This design was run with a modified .lib file in place of the original IHP SG13G2 PDK's. Gate delays, capacitances and power were changed (see the excerpt below), so these are not the results of the original IHP SG13G2. The PDK's .lef, .gds and wire RC files are unchanged.

File: config.mk
export PLATFORM = ihp-sg13g2
export DESIGN_NAME = onehot_sel_enc
export DESIGN_NICKNAME = d
export VERILOG_FILES = /design/src/rtl/onehot_sel_enc.sv
export SDC_FILE = /design/constraint.sdc
export NUM_CORES = 1
export LEC_CHECK = 0
export BUFFER_PORTS_ARGS = -buffer_cell sg13g2_buf_2
export CAP_MARGIN = 30
export CORE_AREA = 24 24 87 90
export CTS_CLUSTER_SIZE = 6
export DETAILED_ROUTE_END_ITERATION = 16
export DIE_AREA = 0 0 111 114
export LIB_FILES = /design/modified/sg13g2_stdcell_typ_1p20V_25C.lib
export PLACE_DENSITY_LB_ADDON = 0.12
export SLEW_MARGIN = 20
export SYNTH_ARGS = -nofsm -noshare
export SYNTH_HDL_FRONTEND = slang
export SYNTH_SLANG_ARGS = --single-unit
export TNS_END_PERCENT = 1
File: constraint.sdc
create_clock -name ck -period 1.75 [get_ports ck]
set_input_delay 0.0875 -clock ck [delete_from_list [all_inputs] [get_ports ck]]
set_output_delay 0.0875 -clock ck [all_outputs]
set_load 0.05 [all_outputs]
File: src/rtl/onehot_sel_enc.sv
// onehot_sel_enc: registered one-hot to 2-bit select encoder behind a 2-entry valid/ready output buffer.
// Define ONEHOT_SEL_ENC_PRIO_EN to accept multi-hot codes, resolved by lowest set bit.
module onehot_sel_enc #(
  parameter int W_ERRCNT = 8
) (
  input  logic                ck,
  input  logic                res,
  input  logic [3:0]          zi,
  input  logic                zi_vld,
  output logic                zi_rdy,
  output logic [1:0]          sel,
  output logic                sel_vld,
  input  logic                sel_rdy,
  output logic                err,
  output logic [W_ERRCNT-1:0] err_cnt,
  input  logic                err_clr
);
  typedef enum logic [1:0] {EMPTY, ONE, FULL} state_t;
  state_t r_state, w_next;
  logic [1:0] r_head, r_tail, w_code;
  logic [W_ERRCNT-1:0] r_cnt;
  logic w_valid, w_acc, w_push, w_pop, w_bad, r_rdy, r_err;
`ifdef ONEHOT_SEL_ENC_PRIO_EN
  assign w_valid = |zi;
  assign w_code  = zi[0] ? 2'd0 : zi[1] ? 2'd1 : zi[2] ? 2'd2 : 2'd3;
`else
  assign w_valid = (zi != 4'd0) && ((zi & (zi - 4'd1)) == 4'd0);
  assign w_code  = {zi[3] | zi[2], zi[3] | zi[1]};
`endif
  assign w_acc  = zi_vld & r_rdy;
  assign w_push = w_acc & w_valid;
  assign w_bad  = w_acc & ~w_valid;
  assign w_pop  = sel_vld & sel_rdy;
  // FULL never sees a push because zi_rdy is already low there
  always_comb begin
    w_next = (r_state == EMPTY) ? (w_push ? ONE : EMPTY) :
             (r_state == ONE)   ? ((w_push & ~w_pop) ? FULL : (~w_push & w_pop) ? EMPTY : ONE) :
             (w_pop ? ONE : FULL);
  end
  always_ff @(posedge ck or posedge res) begin
    if (res) begin
      r_state <= EMPTY;
      r_rdy   <= 1'b0;
      r_err   <= 1'b0;
      r_cnt   <= '0;
    end else begin
      r_state <= w_next;
      r_rdy   <= (w_next != FULL);
      r_err   <= w_bad;
      r_cnt   <= err_clr ? '0 : (w_bad & ~&r_cnt) ? r_cnt + W_ERRCNT'(1) : r_cnt;
    end
  end
  // head is left untouched on the final pop so sel keeps the last value
  always_ff @(posedge ck or posedge res) begin
    if (res) begin
      r_head <= 2'd0;
      r_tail <= 2'd0;
    end else begin
      if ((r_state == EMPTY && w_push) || (r_state == ONE && w_push && w_pop))
        r_head <= w_code;
      else if (r_state == FULL && w_pop)
        r_head <= r_tail;
      if (r_state == ONE && w_push && !w_pop)
        r_tail <= w_code;
    end
  end
  assign zi_rdy  = r_rdy;
  assign sel     = r_head;
  assign sel_vld = (r_state != EMPTY);
  assign err     = r_err;
  assign err_cnt = r_cnt;
endmodule

File: ihp-sg13g2_excerpts/config.mk
# From ihp-sg13g2/config.mk (excerpt)
# The design's config.mk overrides what is set with ?=.
export DONT_USE_CELLS += \
sg13g2_lgcp_1 \
sg13g2_sighold \
sg13g2_slgcp_1 \
sg13g2_dfrbp_2
export IO_PLACER_V ?= Metal2
export IO_PLACER_H ?= Metal3
export CORE_MARGIN ?= 17.5
export PLACE_DENSITY ?= 0.65
export MIN_ROUTING_LAYER    ?= Metal2
export MAX_ROUTING_LAYER    ?= Metal5
File: ihp-sg13g2_excerpts/tech.lef
# From ihp-sg13g2/lef/sg13g2_tech.lef (excerpt)
LAYER Metal2
  TYPE ROUTING ;
  DIRECTION VERTICAL ;
  PITCH 0.48 ;
  WIDTH 0.20 ;
END Metal2
LAYER Metal3
  TYPE ROUTING ;
  DIRECTION HORIZONTAL ;
  PITCH 0.42 ;
  WIDTH 0.20 ;
END Metal3
LAYER Metal4
  TYPE ROUTING ;
  DIRECTION VERTICAL ;
  PITCH 0.48 ;
  WIDTH 0.20 ;
END Metal4
LAYER Metal5
  TYPE ROUTING ;
  DIRECTION HORIZONTAL ;
  PITCH 0.42 ;
  WIDTH 0.20 ;
END Metal5
# From ihp-sg13g2/lef/sg13g2_stdcell.lef (excerpt)
SITE CoreSite
  CLASS CORE ;
  SIZE 0.48 BY 3.78 ;
END CoreSite
File: ihp-sg13g2_excerpts/setRC.tcl
# From ihp-sg13g2/setRC.tcl (excerpt)
# Resistance in kohm and capacitance in pF, per um of wire. Final timing uses extracted values instead.
set_layer_rc -layer Metal2 -resistance 2.53519E-03 -capacitance 1.69121E-04
set_layer_rc -layer Metal3 -resistance 1.54329E-03 -capacitance 1.82832E-04
set_layer_rc -layer Metal4 -resistance 6.31424E-04 -capacitance 1.66454E-04
set_layer_rc -layer Metal5 -resistance 6.84051E-04 -capacitance 8.57431E-05
set_wire_rc -signal -resistance 2.07259E-03 -capacitance 1.73072E-04
set_wire_rc -clock -resistance 2.48603E-03 -capacitance 1.44812E-04
File: ihp-sg13g2_excerpts/modified/cells.lib
/* Modified .lib (not the original IHP SG13G2 values) */
/* Excerpt of the modified library that the flow read. Cells: for some kinds of gate, the type with
   the most instances after synthesis (run 1). It also covers part of the worst setup path after
   layout (run 1). Some of that path's arcs have their delay table, with only the index points near
   the path's slews and loads. Where several tables fit an arc's edges, the slowest sets its delay;
   tables that set no delay on this path are left out. Further tables are examples, with their first
   few index points only. Everything else is left out. */
/* /design/modified/sg13g2_stdcell_typ_1p20V_25C.lib (modified) */
library (sg13g2_stdcell_typ_1p20V_25C) {
  delay_model : table_lookup;
  capacitive_load_unit (1,pf);
  leakage_power_unit : "1pW";
  time_unit : "1ns";
  voltage_unit : "1V";
  nom_voltage : 1.2;
  power_lut_template (POWER_7x7ds1) {
    variable_1 : input_transition_time;
    variable_2 : total_output_net_capacitance;
  }
  lu_table_template (TIMING_DELAY_7x7ds1) {
    variable_1 : input_net_transition;
    variable_2 : total_output_net_capacitance;
  }
  power_lut_template (passive_POWER_7x1ds1) {
    variable_1 : input_transition_time;
  }
  cell (sg13g2_a21oi_1) {
    area : 9.072;
    cell_leakage_power : 267.876;
    pin (Y) {
      direction : "output";
      function : "!((A1*A2)+B1)";
      max_capacitance : 0.3;
      internal_power () {
        related_pin : "B1";
        rise_power (POWER_7x7ds1) {
          index_1 ("0.0186, 0.0966");
          index_2 ("0.001, 0.0234");
          values ( \
            "0.00412294, 0.00494555", \
            "0.00401366, 0.00448802" \
          );
        }
      }
    }
    pin (A1) {
      direction : "input";
      capacitance : 0.00388796;
    }
    pin (A2) {
      direction : "input";
      capacitance : 0.00393384;
    }
    pin (B1) {
      direction : "input";
      capacitance : 0.00371299;
    }
  }
  cell (sg13g2_a221oi_1) {
    area : 14.5152;
    pin (Y) {
      direction : "output";
      function : "!((A1*A2)+(B1*B2)+C1)";
      max_capacitance : 0.3;
      timing () {
        related_pin : "C1";
        timing_sense : negative_unate;
        timing_type : combinational;
        when : "(!A1 * !A2 * B1 * !B2)";
        cell_rise (TIMING_DELAY_7x7ds1) {
          index_1 ("0.0186, 0.0966, 0.174, 0.3294");
          index_2 ("0.001, 0.0234, 0.039");
          values ( \
            "0.0693524, 0.259789, 0.389535", \
            "0.101726, 0.296605, 0.426919", \
            "0.124593, 0.333162, 0.463343", \
            "0.156406, 0.403272, 0.539754" \
          );
        }
      }
    }
    pin (A1) {
      direction : "input";
      capacitance : 0.00382685;
    }
    pin (A2) {
      direction : "input";
      capacitance : 0.00387319;
    }
    pin (B1) {
      direction : "input";
      capacitance : 0.00377264;
    }
    pin (B2) {
      direction : "input";
      capacitance : 0.00389656;
    }
    pin (C1) {
      direction : "input";
      capacitance : 0.00368411;
    }
  }
  cell (sg13g2_and2_1) {
    area : 9.072;
    cell_leakage_power : 326.136;
    pin (X) {
      direction : "output";
      function : "(A*B)";
      max_capacitance : 0.3;
    }
    pin (A) {
      direction : "input";
      capacitance : 0.00292394;
    }
    pin (B) {
      direction : "input";
      capacitance : 0.00291654;
    }
  }
  cell (sg13g2_and4_1) {
    area : 14.5152;
    pin (X) {
      direction : "output";
      function : "(A*B*C*D)";
      max_capacitance : 0.3;
      timing () {
        related_pin : "C";
        timing_sense : positive_unate;
        timing_type : combinational;
        cell_rise (TIMING_DELAY_7x7ds1) {
          index_1 ("0.174, 0.3294");
          index_2 ("0.001, 0.0234");
          values ( \
            "0.319165, 0.464766", \
            "0.377593, 0.528627" \
          );
        }
      }
    }
    pin (A) {
      direction : "input";
      capacitance : 0.00272524;
    }
    pin (B) {
      direction : "input";
      capacitance : 0.00287016;
    }
    pin (C) {
      direction : "input";
      capacitance : 0.00286487;
    }
    pin (D) {
      direction : "input";
      capacitance : 0.00287402;
    }
  }
  cell (sg13g2_buf_1) {
    area : 7.2576;
    pin (X) {
      direction : "output";
      function : "A";
      max_capacitance : 0.3;
      timing () {
        related_pin : "A";
        timing_sense : positive_unate;
        timing_type : combinational;
        cell_rise (TIMING_DELAY_7x7ds1) {
          index_1 ("0.174, 0.3294, 0.6408, 1.263");
          index_2 ("0.0234, 0.039, 0.0648");
          values ( \
            "0.187857, 0.235777, 0.314907", \
            "0.222974, 0.270805, 0.349577", \
            "0.273909, 0.321329, 0.400001", \
            "0.346689, 0.394023, 0.472067" \
          );
        }
      }
    }
    pin (A) {
      direction : "input";
      capacitance : 0.00307821;
    }
  }
  cell (sg13g2_buf_2) {
    area : 9.072;
    cell_leakage_power : 259.609;
    pin (X) {
      direction : "output";
      function : "A";
      max_capacitance : 0.6;
    }
    pin (A) {
      direction : "input";
      capacitance : 0.00356219;
    }
  }
  cell (sg13g2_dfrbpq_1) {
    area : 48.9888;
    cell_leakage_power : 1281.4;
    pin (Q) {
      direction : "output";
      function : "IQ";
      max_capacitance : 0.3;
      timing () {
        related_pin : "CLK";
        timing_sense : non_unate;
        timing_type : rising_edge;
        cell_rise (TIMING_DELAY_7x7ds1) {
          index_1 ("0.0186, 0.0966, 0.174");
          index_2 ("0.001, 0.0234, 0.039");
          values ( \
            "0.153186, 0.217125, 0.259575", \
            "0.190005, 0.254508, 0.297071", \
            "0.215161, 0.279545, 0.322098" \
          );
        }
      }
    }
    pin (CLK) {
      direction : "input";
      capacitance : 0.00396064;
      internal_power () {
        rise_power (passive_POWER_7x1ds1) {
          index_1 ("0.0186, 0.0966, 0.174");
          values ( \
            "0.0194424, 0.0187625, 0.0188089" \
          );
        }
      }
    }
    pin (D) {
      direction : "input";
      capacitance : 0.00203006;
    }
    pin (RESET_B) {
      direction : "input";
      capacitance : 0.00727392;
    }
    ff (IQ,IQN) {
      clear : "RESET_B'";
      clocked_on : "CLK";
      next_state : "D";
    }
  }
  cell (sg13g2_inv_1) {
    area : 5.4432;
    cell_leakage_power : 132.937;
    pin (Y) {
      direction : "output";
      function : "!(A)";
      max_capacitance : 0.3;
      timing () {
        related_pin : "A";
        timing_sense : negative_unate;
        timing_type : combinational;
        cell_rise (TIMING_DELAY_7x7ds1) {
          index_1 ("0.0186, 0.0966, 0.174");
          index_2 ("0.001, 0.0234");
          values ( \
            "0.0294075, 0.121403", \
            "0.0569618, 0.182152", \
            "0.0707268, 0.230273" \
          );
        }
      }
    }
    pin (A) {
      direction : "input";
      capacitance : 0.0040431;
    }
  }
  cell (sg13g2_mux2_1) {
    area : 18.144;
    cell_leakage_power : 610.921;
    pin (X) {
      direction : "output";
      function : "(!S*A0)+(S*A1)";
      max_capacitance : 0.3;
      timing () {
        related_pin : "A0";
        timing_sense : positive_unate;
        timing_type : combinational;
        cell_rise (TIMING_DELAY_7x7ds1) {
          index_1 ("0.0186, 0.0966");
          index_2 ("0.001, 0.0234, 0.039");
          values ( \
            "0.0886492, 0.167891, 0.2177", \
            "0.128499, 0.208114, 0.258031" \
          );
        }
      }
      internal_power () {
        related_pin : "S";
        rise_power (POWER_7x7ds1) {
          index_1 ("0.0186, 0.0966");
          index_2 ("0.001, 0.0234, 0.039");
          values ( \
            "0.0137059, 0.0142806, 0.0143222", \
            "0.013568, 0.0141136, 0.0142017" \
          );
        }
      }
    }
    pin (A0) {
      direction : "input";
      capacitance : 0.00280836;
    }
    pin (A1) {
      direction : "input";
      capacitance : 0.00291346;
    }
    pin (S) {
      direction : "input";
      capacitance : 0.00510081;
    }
  }
  cell (sg13g2_nand2_1) {
    area : 7.2576;
    cell_leakage_power : 116.994;
    pin (Y) {
      direction : "output";
      function : "!(A*B)";
      max_capacitance : 0.3;
      timing () {
        related_pin : "B";
        timing_sense : negative_unate;
        timing_type : combinational;
        cell_fall (TIMING_DELAY_7x7ds1) {
          index_1 ("0.0186, 0.0966, 0.174");
          index_2 ("0.001, 0.0234");
          values ( \
            "0.054695, 0.199953", \
            "0.0931233, 0.257494", \
            "0.115395, 0.30632" \
          );
        }
      }
    }
    pin (A) {
      direction : "input";
      capacitance : 0.00363627;
    }
    pin (B) {
      direction : "input";
      capacitance : 0.00375243;
    }
  }
  cell (sg13g2_nor2_1) {
    area : 7.2576;
    cell_leakage_power : 205.65;
    pin (Y) {
      direction : "output";
      function : "!(A+B)";
      max_capacitance : 0.3;
    }
    pin (A) {
      direction : "input";
      capacitance : 0.00374004;
    }
    pin (B) {
      direction : "input";
      capacitance : 0.00359044;
    }
  }
  cell (sg13g2_nor3_1) {
    area : 9.072;
    pin (Y) {
      direction : "output";
      function : "!(A+B+C)";
      max_capacitance : 0.3;
      timing () {
        related_pin : "C";
        timing_sense : negative_unate;
        timing_type : combinational;
        cell_fall (TIMING_DELAY_7x7ds1) {
          index_1 ("0.0186, 0.0966, 0.174");
          index_2 ("0.001, 0.0234, 0.039");
          values ( \
            "0.0281596, 0.0865023, 0.125684", \
            "0.0559596, 0.140943, 0.183699", \
            "0.0705762, 0.181469, 0.231685" \
          );
        }
      }
    }
    pin (A) {
      direction : "input";
      capacitance : 0.00370351;
    }
    pin (B) {
      direction : "input";
      capacitance : 0.00371738;
    }
    pin (C) {
      direction : "input";
      capacitance : 0.00356547;
    }
  }
  cell (sg13g2_o21ai_1) {
    area : 9.072;
    cell_leakage_power : 274.809;
    pin (Y) {
      direction : "output";
      function : "!((A1+A2)*B1)";
      max_capacitance : 0.3;
      timing () {
        related_pin : "A1";
        timing_sense : negative_unate;
        timing_type : combinational;
        cell_rise (TIMING_DELAY_7x7ds1) {
          index_1 ("0.0186, 0.0966, 0.174");
          index_2 ("0.001, 0.0234, 0.039");
          values ( \
            "0.0755309, 0.252699, 0.374012", \
            "0.107744, 0.289316, 0.410949", \
            "0.128689, 0.320654, 0.442733" \
          );
        }
      }
    }
    pin (A1) {
      direction : "input";
      capacitance : 0.0034727;
    }
    pin (A2) {
      direction : "input";
      capacitance : 0.00344082;
    }
    pin (B1) {
      direction : "input";
      capacitance : 0.00330592;
    }
  }
  cell (sg13g2_or2_1) {
    area : 9.072;
    cell_leakage_power : 205.662;
    pin (X) {
      direction : "output";
      function : "(A+B)";
      max_capacitance : 0.3;
      timing () {
        related_pin : "A";
        timing_sense : positive_unate;
        timing_type : combinational;
        cell_rise (TIMING_DELAY_7x7ds1) {
          index_1 ("0.0186, 0.0966, 0.174");
          index_2 ("0.001, 0.0234");
          values ( \
            "0.076095, 0.16516", \
            "0.126266, 0.216038", \
            "0.158621, 0.249566" \
          );
        }
      }
    }
    pin (A) {
      direction : "input";
      capacitance : 0.00316;
    }
    pin (B) {
      direction : "input";
      capacitance : 0.00294031;
    }
  }
  cell (sg13g2_xor2_1) {
    area : 14.5152;
    cell_leakage_power : 408.446;
    pin (X) {
      direction : "output";
      function : "(A^B)";
      max_capacitance : 0.3;
      timing () {
        related_pin : "A";
        timing_sense : non_unate;
        timing_type : combinational;
        cell_rise (TIMING_DELAY_7x7ds1) {
          index_1 ("0.0186, 0.0966, 0.174");
          index_2 ("0.001, 0.0234, 0.039");
          values ( \
            "0.0916129, 0.297441, 0.438411", \
            "0.13625, 0.349077, 0.490506", \
            "0.163566, 0.392543, 0.535156" \
          );
        }
      }
    }
    pin (A) {
      direction : "input";
      capacitance : 0.00729649;
    }
    pin (B) {
      direction : "input";
      capacitance : 0.00652222;
    }
  }
}
The following results are with the modified .lib, not the original.
== Word level (Yosys, flattened, before mapping) ==
Index checks and enable logic that the tools add are counted.
Operators by class
  muxes and demuxes: 10
  add/sub/neg operators: 2
  bitwise logic cells: 13
  reduce and logical (&&, ||, !) cells: 16
  eq/ne operators: 3
Operators with widths (number)
  8-bit 2-to-1 mux: 2
  2-bit 2-to-1 mux: 6
  8-bit by 1-bit adder with 8-bit output (second input constant): 1
  8-bit AND reduction: 1
  1-bit bitwise AND: 7
  1-bit logical AND: 6
  2-bit nonzero test: 3
  4-bit bitwise AND: 1
  4-bit logical NOT: 1
  4-bit nonzero test: 1
  4-bit by 1-bit subtractor with 4-bit output (second input constant): 1
  1-bit inverter: 3
  2-bit by 1-bit == test with 1-bit output (second input constant): 1
  2-bit == test (second input constant): 1
  1-bit logical NOT: 2
  2-bit logical NOT: 1
  1-bit 2-to-1 mux: 2
  2-bit inequality test (second input constant): 1
  1-bit bitwise OR: 2
  1-bit logical OR: 1
Word-level totals
  register bits after elaboration: 16

== Longest topological paths before layout ==
Gate-level depths: netlist (run 1).
  depth after elaboration: 12
  mapped depth: 5
  depth with buffers taken out: 4

== Worst setup path before layout (run 1) ==
OpenSTA, ideal clock, no wires.
  path type: flip-flop to flip-flop
  start point: register r_cnt[0], in the netlist err_cnt[0]
  end point: register r_cnt[2], in the netlist err_cnt[2]
  required time: 1.628 ns
  path buffers: 0
  library setup time: 0.122 ns
  cell stages (with the launch flop): 5
  arrival time: 1.645 ns
  path slack: -0.017 ns
  cell sequence: dfrbpq_1 -> and4_2 -> nand4_1 -> nand4_1 -> mux2_1
Between the ends
  word-level cells in the longest chain between the ends: 4
  elaborated cells on any way between the ends: 7
  classes of those cells: 1 x add/sub; 2 x mux; 1 x bitwise; 3 x reduce/logical
Ends and longest elaborated chain
  start: declaration: line 21  | logic [W_ERRCNT-1:0] r_cnt;
  start signal: assignment: line 50  | r_cnt <= err_clr ? '0 : (w_bad & ~&r_cnt) ? r_cnt + W_ERRCNT'(1) : r_cnt;
  branches (longest 4 deep; another with 8-bit by 1-bit adder with 8-bit output)
Parallel ways; which one is timed is not known. The select of a mux whose other input is x is not followed.
A chain may end at the register's enable or synchronous reset.

== Worst setup path in the final report (run 1) ==
  start point: register r_rdy, in the netlist zi_rdy
  end point: register r_cnt[4], in the netlist err_cnt[4]
Between the ends
  word-level cells in the longest chain between the ends: 4
Ends and longest elaborated chain
  start: declaration: line 22  | logic w_valid, w_acc, w_push, w_pop, w_bad, r_rdy, r_err;
  start signal: assignment: line 48  | r_rdy <= (w_next != FULL);
  1-bit bitwise AND: line 30  | assign w_acc = zi_vld & r_rdy;
  1-bit bitwise AND: line 32  | assign w_bad = w_acc & ~w_valid;
  1-bit bitwise AND: line 50
  2-bit nonzero test (no source line)
Every way passes these cells.

== Use of the excerpt's cells after synthesis (run 1) ==
Instances and area
  dfrbpq_1: number 16, area 783.8 um^2
  mux2_1: number 9, area 163.3 um^2
  nor2_1: number 6, area 43.5 um^2
  a21oi_1: number 5, area 45.4 um^2
  nand2_1: number 5, area 36.3 um^2
  inv_1: number 5, area 27.2 um^2
  and2_1: number 4, area 36.3 um^2
  nor3_1: number 4, area 36.3 um^2
  or2_1: number 4, area 36.3 um^2
  and4_1: number 3, area 43.5 um^2
  xor2_1: number 2, area 29.0 um^2
  a221oi_1: number 1, area 14.5 um^2
  buf_2: number 1, area 9.1 um^2
  o21ai_1: number 1, area 9.1 um^2
  buf_1: number 1, area 7.3 um^2
  other types (9): number 18, area 192.3 um^2
  total: number 85, area 1513.1 um^2

== Slew, load and delay along the final worst setup path (run 1) ==
With extracted wires. A load is pins plus wire; the timer also models wire resistance, so a delay can differ from the table's value at that load.
Start of the path
  path type: flip-flop to flip-flop
  launch clock arrival: 0.2204 ns
Arcs
  dfrbpq_1: pins CLK to Q, edges rise to rise, input wire delay 0.0000 ns, input transition 0.0679 ns, load 0.0131 pF, cell delay 0.2111 ns, output arrival 0.4316 ns
  nand2_1: pins B to Y, edges rise to fall, input wire delay 0.0000 ns, input transition 0.0606 ns, load 0.0176 pF, cell delay 0.1903 ns, output arrival 0.6219 ns
  a221oi_1: pins C1 to Y, edges fall to rise, input wire delay 0.0002 ns, input transition 0.1732 ns, load 0.0237 pF, cell delay 0.3352 ns, output arrival 0.9573 ns
  buf_1: pins A to X, edges rise to rise, input wire delay 0.0002 ns, input transition 0.3992 ns, load 0.0392 pF, cell delay 0.2826 ns, output arrival 1.2401 ns
  and4_1: pins C to X, edges rise to rise, input wire delay 0.0003 ns, input transition 0.1830 ns, load 0.0050 pF, cell delay 0.3482 ns, output arrival 1.5887 ns
  nor3_1: pins C to Y, edges rise to fall, input wire delay 0.0000 ns, input transition 0.0808 ns, load 0.0024 pF, cell delay 0.0553 ns, output arrival 1.6440 ns
End of the path
  arrival time: 1.6440 ns
  required time: 1.8519 ns
  path slack: 0.2078 ns

The following results are with the modified .lib, not the original.
==> results of run 1 <==
==> final cells by class <==
class                           instances  area, sq um
Fill cell                             240         2010
Sequential cell                        16          787
Multi-Input combinational cell         62          686
Timing Repair Buffer                   27          234
Clock buffer                            7         59.9
Inverter                                5         27.2
==> logic make-up after synthesis <==
group | after synthesis | synth area share, %
DFF | 16 | 51.8
buffers and inverters | 7 | 2.88
and+or+nand+nor | 41 | 25.8
muxes | 9 | 10.8
xor gates and xnor gates | 2 | 1.92
AOI/OAI and AO/OA | 10 | 6.83
==> per-layer routing <==
layer   vias up  GRT usage (%)
Metal5        -              0
Metal4        0              0
Metal3        2           5.60
Metal2      286           8.21
Metal1      376              -
==> cells in the mapped netlist <==
| library cell | n |
|---|---|
| nand4_1 | 3 |
| nor4_1 | 1 |
| nand3_1 | 4 |
| and2_1 | 4 |
| and3_1 | 1 |
| a22oi_1 | 2 |
| and4_1 | 3 |
| buf_2 | 1 |
| nor2_1 | 6 |
| buf_1 | 1 |
| and4_2 | 1 |
| mux2_1 | 9 |
| xor2_1 | 2 |
| a221oi_1 | 1 |
| inv_1 | 5 |
| nor3_1 | 4 |
| nand2_1 | 5 |
| dfrbpq_1 | 16 |
| a21oi_1 | 5 |
| a21o_1 | 1 |
| nand3b_1 | 1 |
| o21ai_1 | 1 |
| or2_1 | 4 |
| nor2b_1 | 4 |
==> worst register-to-register path: stages, from the launching register on <==
cell      delay [ps]
dfrbpq_1         210
nand2_1          190
a221oi_1         340
buf_1            280
and4_1           350
nor3_1            60
==> metrics by stage <==
stage | hold WS (ps) | util, % | instance area, sq um | setup WS (ps)
finish | 137 | 47.2 | 1790 | 208
global route | 126 | 47.2 | 1790 | 27.3
CTS | 129 | 47.2 | 1790 | 211
detailed placement | 328 | 45.6 | 1730 | 181
global placement | 324 | 45.6 | 1730 | 212
floorplan | 252 | - | 1520 | 7.86
==> flip-flops by register name (all words and copies together) (netlist names) <==
name,cells
err_cnt,8
r_state,2
r_tail,2
sel,2
err,1
zi_rdy,1
==> power groups by stage <==
stage	Sequential, uW	Combinational [uW]	Clock, uW
final	992	181	170
after global routing	996	197	195
after CTS	992	184	176
after detailed placement	1010	183	0
after global placement	1010	182	0
after floorplan	1040	97.5	0
==> final timing paths <==
| kind | from | to | slack [ps] |
|---|---|---|---|
| worst max-delay path | zi_rdy | err_cnt[4] | 210 |
| worst min-delay path | sel_rdy | r_state[0] | 140 |
| worst max register to register | zi_rdy | err_cnt[4] | 210 |
| worst min register to register | r_tail[0] | r_tail[0] | 350 |
| max in group asynchronous | res | err_cnt[1] | 1090 |
| min in group asynchronous | res | sel[0] | 290 |
==> impl_metrics.ini, run 1 <==
[logic_synthesis]
yosysSeqAreaShare_pct = 51.8
synth_fp_nets = 94
netlist_area_sq_um = 1510
yosys.area.top_type = dfrbpq_1
syn_avg_cell_area_sq_um = 17.8
ys_types = 24
yosys_warnings = 1
synth_area_leaders = dfrbpq_1 52%, mux2_1 11%, a21oi_1 3.0%
synth-seq-cells = 16
synth_top_area_share_pct = 51.8
synthCells = 85

[clocking]
htree_levels = 2
cts_setup_buffers = 0
root_buffer = buf_2
ctsHoldBuffers = 0
clk_pin_slew_ps = 70
cts.path.max_buffers = 2
cts_buffers = 5
insertion_delay_ps = 220
cts_tree = done
cts_resized = 0
clkSinkCount = 16

[global_routing]
antenna_found_initial = 0
track_usage_pct = 3.37
grt_max_degree = 9
first_global_vias = 740
grt_pass1_wl_mm = 4.55
overflow = 0

[die]
dieArea_sq_um = 12700
die_height_um = 114
coreArea_sq_um = 3800
well_tap_count = 0
initial_core_util_pct = 39.8
ios = 22
die_w_um = 111
num_rows = 16

[detailed_routing]
initialDrtViolationCount = 12
drc = 0
wl_metal2_mm = 1.50
wl_metal3_mm = 1.24
wire_per_inst_um = 23.4
wl_metal4_um = 2
drtAntennaViolNets = 0
top_layer = Metal4
avgViaCountPerCell = 5.68
wl_mm = 2.74
drtPass1Iterations = 4
vias = 664

[critical_path]
r2r_cells = 5
cp.depth = 5
cp_top_family = simple AND/OR/NAND/NOR gates
cp.required_ps = 1850
critical_path_class = reg -> reg
cp_max_fo = 8
cp-start-kind = flop
endpoint_kind = flop
path_buf_inv = 1
crit_arrival_ps = 1640
cp_slowest_cell = and4_1
path_cells = nand2_1, a221oi_1, buf_1, and4_1, nor3_1
max_stage_delay_ps = 350

[power_and_ir_drop]
leakage_uw = 0.179
p_int_uw = 1130
clockPowerShare_pct = 12.7
switching_share_pct = 16.0
seq_power_share_pct = 73.8
p_total_uw = 1340
power_frac_comb_pct = 13.5
ir_drop_mv = 2.57
powerDensity_nw_per_um2 = 749
p_switching_uw = 215

[min_path]
hold_depth = 3
hp-class = in -> reg

[finish]
syn_to_final_growth_pct = 18.6
layout.cells.non_filler = 117
n_antenna_cell = 0
nNetsFinal = 126
layout_common_cells = 26 x buf_2, 14 x dfrbpq_1, 9 x mux2_1, 8 x buf_1, 6 x nor2_1
drive_gt1_share_pct = 24.8
final_common_cell = buf_2

[sta]
relSlewSlack_pct = 84.1
hold_viol = 0
finalCritPeriodShare_pct = 88.1
rsz0062_at_grt = false
drv_fanout = 0
fin_crit_ps = 1540
setup_viol = 0
drv_slew = 0
worst_pin_slew_ps = 399
fin_skew_ps = 5.36
fmax_mhz = 648
setup_tns_ps = 0

[job]
maxCapViolations = 0

[outcome]
status = finished, final reports clean

[place]
port_buffers = 21
dp.cells = 110
routabilityCongestion = 0.495
dpl.hpwl_mm = 2.25
Note: power is estimated with default switching activity, not from simulation.
==> run 2, diff against run 1 <==
Settings changed: BUFFER_PORTS_ARGS -buffer_cell sg13g2_buf_2 to -buffer_cell sg13g2_buf_4.
The following results are with the modified .lib, not the original.
==> run 2 against run 1 <==
Effect of this change: flip-flop and latch count stayed put; critical path type unchanged; via count increased by 1.5%; design area is 6.8% higher; clock skew grew 7.9 ps; sequential power hardly changed; register-to-register slack got worse by 60 ps; clock power is 11% higher.
==> impl_metrics.ini, run 2 (same netlist as run 1, synthesis figures left out) <==
[outcome]
status = finished, final reports clean

[power_and_ir_drop]
ir_drop_mv = 4.63
leakage_uw = 0.178
powerDensity_nw_per_um2 = 721
p_total_uw = 1380

[clocking]
cts_setup_buffers = 0
clkSinkCount = 16
cts_tree = done
htree_levels = 2
cts.path.max_buffers = 2
insertion_delay_ps = 240
ctsHoldBuffers = 0
cts_buffers = 5
root_buffer = buf_2
clk_pin_slew_ps = 60
cts_resized = 0

[sta]
fin_skew_ps = 13.2
drv_slew = 0
hold_ws_ps = 19.8
drv_fanout = 0
finalCritPeriodShare_pct = 91.4
setup_tns_ps = 0
fin_crit_ps = 1600
worst_pin_slew_ps = 372
rsz0062_at_grt = false
fmax_mhz = 625
setup_viol = 0
hold_viol = 0
relSlewSlack_pct = 85.2

[finish]
n_antenna_cell = 0
syn_to_final_growth_pct = 26.6
largest_reg_flops = 8
final_common_cell = buf_4
nNetsFinal = 126
fillers = 226
register_area_sq_um = 787
drive_gt1_share_pct = 24.6
final_area_sq_um = 1920
layout_common_cells = 21 x buf_4, 14 x dfrbpq_1, 9 x mux2_1, 9 x buf_1, 6 x nor2_1
multi_input_area_sq_um = 686

[detailed_routing]
drc = 0
wl_mm = 2.78
avgViaCountPerCell = 5.71
drtPass1Iterations = 4
vias = 674
initialDrtViolationCount = 26
wire_per_inst_um = 23.6
drtAntennaViolNets = 0

[place]
routabilityCongestion = 0.493
placed_area_sq_um = 1850
port_buffers = 21
dpl.hpwl_mm = 2.20

[critical_path]
cp-start-kind = flop
critical_path_class = reg -> reg
cp_slowest_cell = and4_2
cp.required_ps = 1870
crit_arrival_ps = 1720
endpoint_kind = flop
path_cells = and4_2, nand4_1, buf_1, nand3_1, mux2_1
max_stage_delay_ps = 410
cp_top_family = simple AND/OR/NAND/NOR gates
cp_max_fo = 5
path_buf_inv = 1

[die]
initial_core_util_pct = 39.8
coreArea_sq_um = 3800
num_rows = 16
ios = 22
dieArea_sq_um = 12700
die_w_um = 111
well_tap_count = 0
die_height_um = 114

[min_path]
hp-class = in -> reg

[global_routing]
grt_pass1_wl_mm = 4.51
antenna_found_initial = 0
track_usage_pct = 3.42
grt_max_degree = 9
overflow = 0
first_global_vias = 742

[job]
maxCapViolations = 0
## run 2: final timing paths
check | startpoint | to | slack (ps) | cells after the start
min | err_clr | err_cnt[0] | 20 | 2
max in group asynchronous | res | err_cnt[0] | 1160 | 3
min in group asynchronous | res | sel[0] | 220 | 2
max | err_cnt[2] | err_cnt[1] | 150 | 5
min reg2reg | r_tail[0] | r_tail[0] | 350 | 1
max reg2reg | err_cnt[2] | err_cnt[1] | 150 | 5
## run 2: metrics by stage
| step | setup WS [ps] | util, % | instances |
|---|---|---|---|
| 6_report | 151 | 50.4 | 118 |
| 4_1_cts | 157 | 50.4 | 118 |
| 2_1_floorplan | 7.86 | - | 85 |
| 3_5_place_dp | 177 | 48.6 | 110 |
| 3_3_place_gp | 205 | 48.6 | 110 |
| 5_1_grt | 37.7 | 50.4 | 118 |
## run 2: report_power, final
part           switching, uW  total [uW]  internal [uW]
combinational           97.9         200            102
clock                    109         188           78.1
sequential              22.9         993            970
total                    230        1380           1150
## run 2: cell type report
type	instances	share of cell area, %
Sequential cell	16	41.1
Inverter	5	1.42
Multi-Input combinational cell	62	35.8
Clock buffer	8	3.50
Timing Repair Buffer	27	18.2
## run 2: per-layer routing
metal	wire, um	GRT usage [%]
Metal3	1290	5.57
Metal4	2	0
Metal5	0	0
Metal2	1480	8.48
==> run 3, diff against run 2 <==
Clock period 1.75 ns to 1.4 ns, I/O delays scaled along.
The following results are with the modified .lib, not the original.
==> run 3 against run 2 <==
Effect of this change: combinational power grew 32%; non-clock buffer count grew 10; largest power group unchanged; highest routed layer unchanged; power grew 25%; core utilization grew 2.6 points; sequential share of layout area shrank 1.9 points; clock-buffer cell count is the same; hold slack lost 0.67 ps; via count grew 7.1%; critical path type unchanged; wire length grew 5.8%.
==> impl_metrics.ini, run 3 (same netlist as run 1, synthesis figures left out) <==
[die]
die_w_um = 111
dieArea_sq_um = 12700
ios = 22
num_rows = 16
coreArea_sq_um = 3800
initial_core_util_pct = 39.8
die_height_um = 114
well_tap_count = 0

[detailed_routing]
wl_metal3_mm = 1.25
vias = 722
wire_per_inst_um = 23.0
wl_metal4_um = 49
wl_metal2_mm = 1.64
drc = 0
wl_mm = 2.94
drtPass1Iterations = 4
avgViaCountPerCell = 5.64
initialDrtViolationCount = 35
drtAntennaViolNets = 0

[critical_path]
endpoint = err_cnt[3]
endpoint_kind = flop
cp.required_ps = 1500
r2r_setup_slack_ps = 30
crit_path_start = err_cnt[3]
r2r-end = err_cnt[3]
cp_max_fo = 5
crit_arrival_ps = 1480
r2r-start = err_cnt[3]
r2r_cells = 5
cp-start-kind = flop
critical_path_class = reg -> reg

[clocking]
htree_levels = 2
cts_tree = done
cts_buffers = 5
clkSinkCount = 16
cts.path.max_buffers = 2
ctsHoldBuffers = 0
clk_pin_slew_ps = 60
root_buffer = buf_2
insertion_delay_ps = 230

[sta]
relSlewSlack_pct = 85.8
fin_skew_ps = 17.1
rsz0062_at_grt = true
fin_crit_ps = 1370
worst_pin_slew_ps = 355
hold_viol = 0
drv_slew = 0
finalCritPeriodShare_pct = 98.1
fmax_mhz = 728
setup_viol = 0
drv_fanout = 0

[global_routing]
overflow = 0
first_global_vias = 779
grt_max_degree = 8
track_usage_pct = 3.55
grt_pass1_wl_mm = 4.80
antenna_found_initial = 0

[finish]
nNetsFinal = 136
drive_gt1_share_pct = 28.1
final_common_cell = buf_4
largest_reg_flops = 8
syn_to_final_growth_pct = 33.2
n_antenna_cell = 0
utilization_pct = 53.0
layout_common_cells = 21 x buf_4, 16 x buf_1, 12 x dfrbpq_1, 9 x mux2_1, 7 x buf_2
layout.cells.non_filler = 128

[place]
port_buffers = 21
dp.cells = 114
routabilityCongestion = 0.478
dpl.hpwl_mm = 2.29

[min_path]
hp-class = in -> reg
hold_depth = 2

[job]
maxCapViolations = 0

[power_and_ir_drop]
leakage_uw = 0.169
ir_drop_mv = 4.57
powerDensity_nw_per_um2 = 859

[outcome]
status = finished, final reports clean
[run 3: cell types whose count changed in the layout (fill, tap and decap cells not counted), sizes merged]
cell	delta
buf	+10
[run 3: area by class of cell]
| class | instances | area (sq um) |
|---|---|---|
| Fill cell | 231 | 1790 |
| Sequential cell | 16 | 791 |
| Timing Repair Buffer | 37 | 441 |
| Clock buffer | 8 | 67.1 |
| Inverter | 5 | 27.2 |
| Multi-Input combinational cell | 62 | 689 |
[run 3: metal layers]
metal | GRT usage [%] | share of wire (%)
Metal4 | 0 | 1.7
Metal5 | 0 | 0
Metal2 | 8.87 | 56
Metal3 | 5.74 | 43
[run 3: timing repair]
action,in CTS,in global routing
setup endpoints to repair,3,8
pin swaps,1,3
gates resized for setup,1,2
setup buffers,0,6
[run 3: how the worst min path moves through the flow]
stage | end | slack, ps | startpoint
6_report | err_cnt[0] | 20 | err_clr
2_1_floorplan | r_state[0] | 230 | sel_rdy
5_1_grt | err_cnt[0] | 10 | err_clr
3_3_place_gp | err_cnt[0] | 250 | err_clr
4_1_cts | err_cnt[0] | 9 | err_clr
3_5_place_dp | err_cnt[0] | 240 | err_clr
[run 3: worst max-delay path, cell delays in order (launching register included)]
cell	delay, ps
dfrbpq_2	200
and4_2	370
nand4_1	210
buf_2	170
nand4_1	100
mux2_1	210
[run 3: power by group]
group	internal (uW)	total, uW	switching, uW
Clock	97.7	231	133
Sequential	1210	1240	23.2
Combinational	137	264	128
[run 3: metrics by stage]
step                instance area [sq um]  hold WS, ps  setup TNS, ps  power [uW]  setup slack (ps)
finish                               2020         19.1              0        1730              26.0
global placement                     1900          245              0        1520              12.5
CTS                                  1970         8.50              0        1740              17.2
detailed placement                   1900          245          -31.8        1530             -21.1
global route                         2020         9.82           -109        1790             -46.2
floorplan                            1520          235           -743        1430              -211
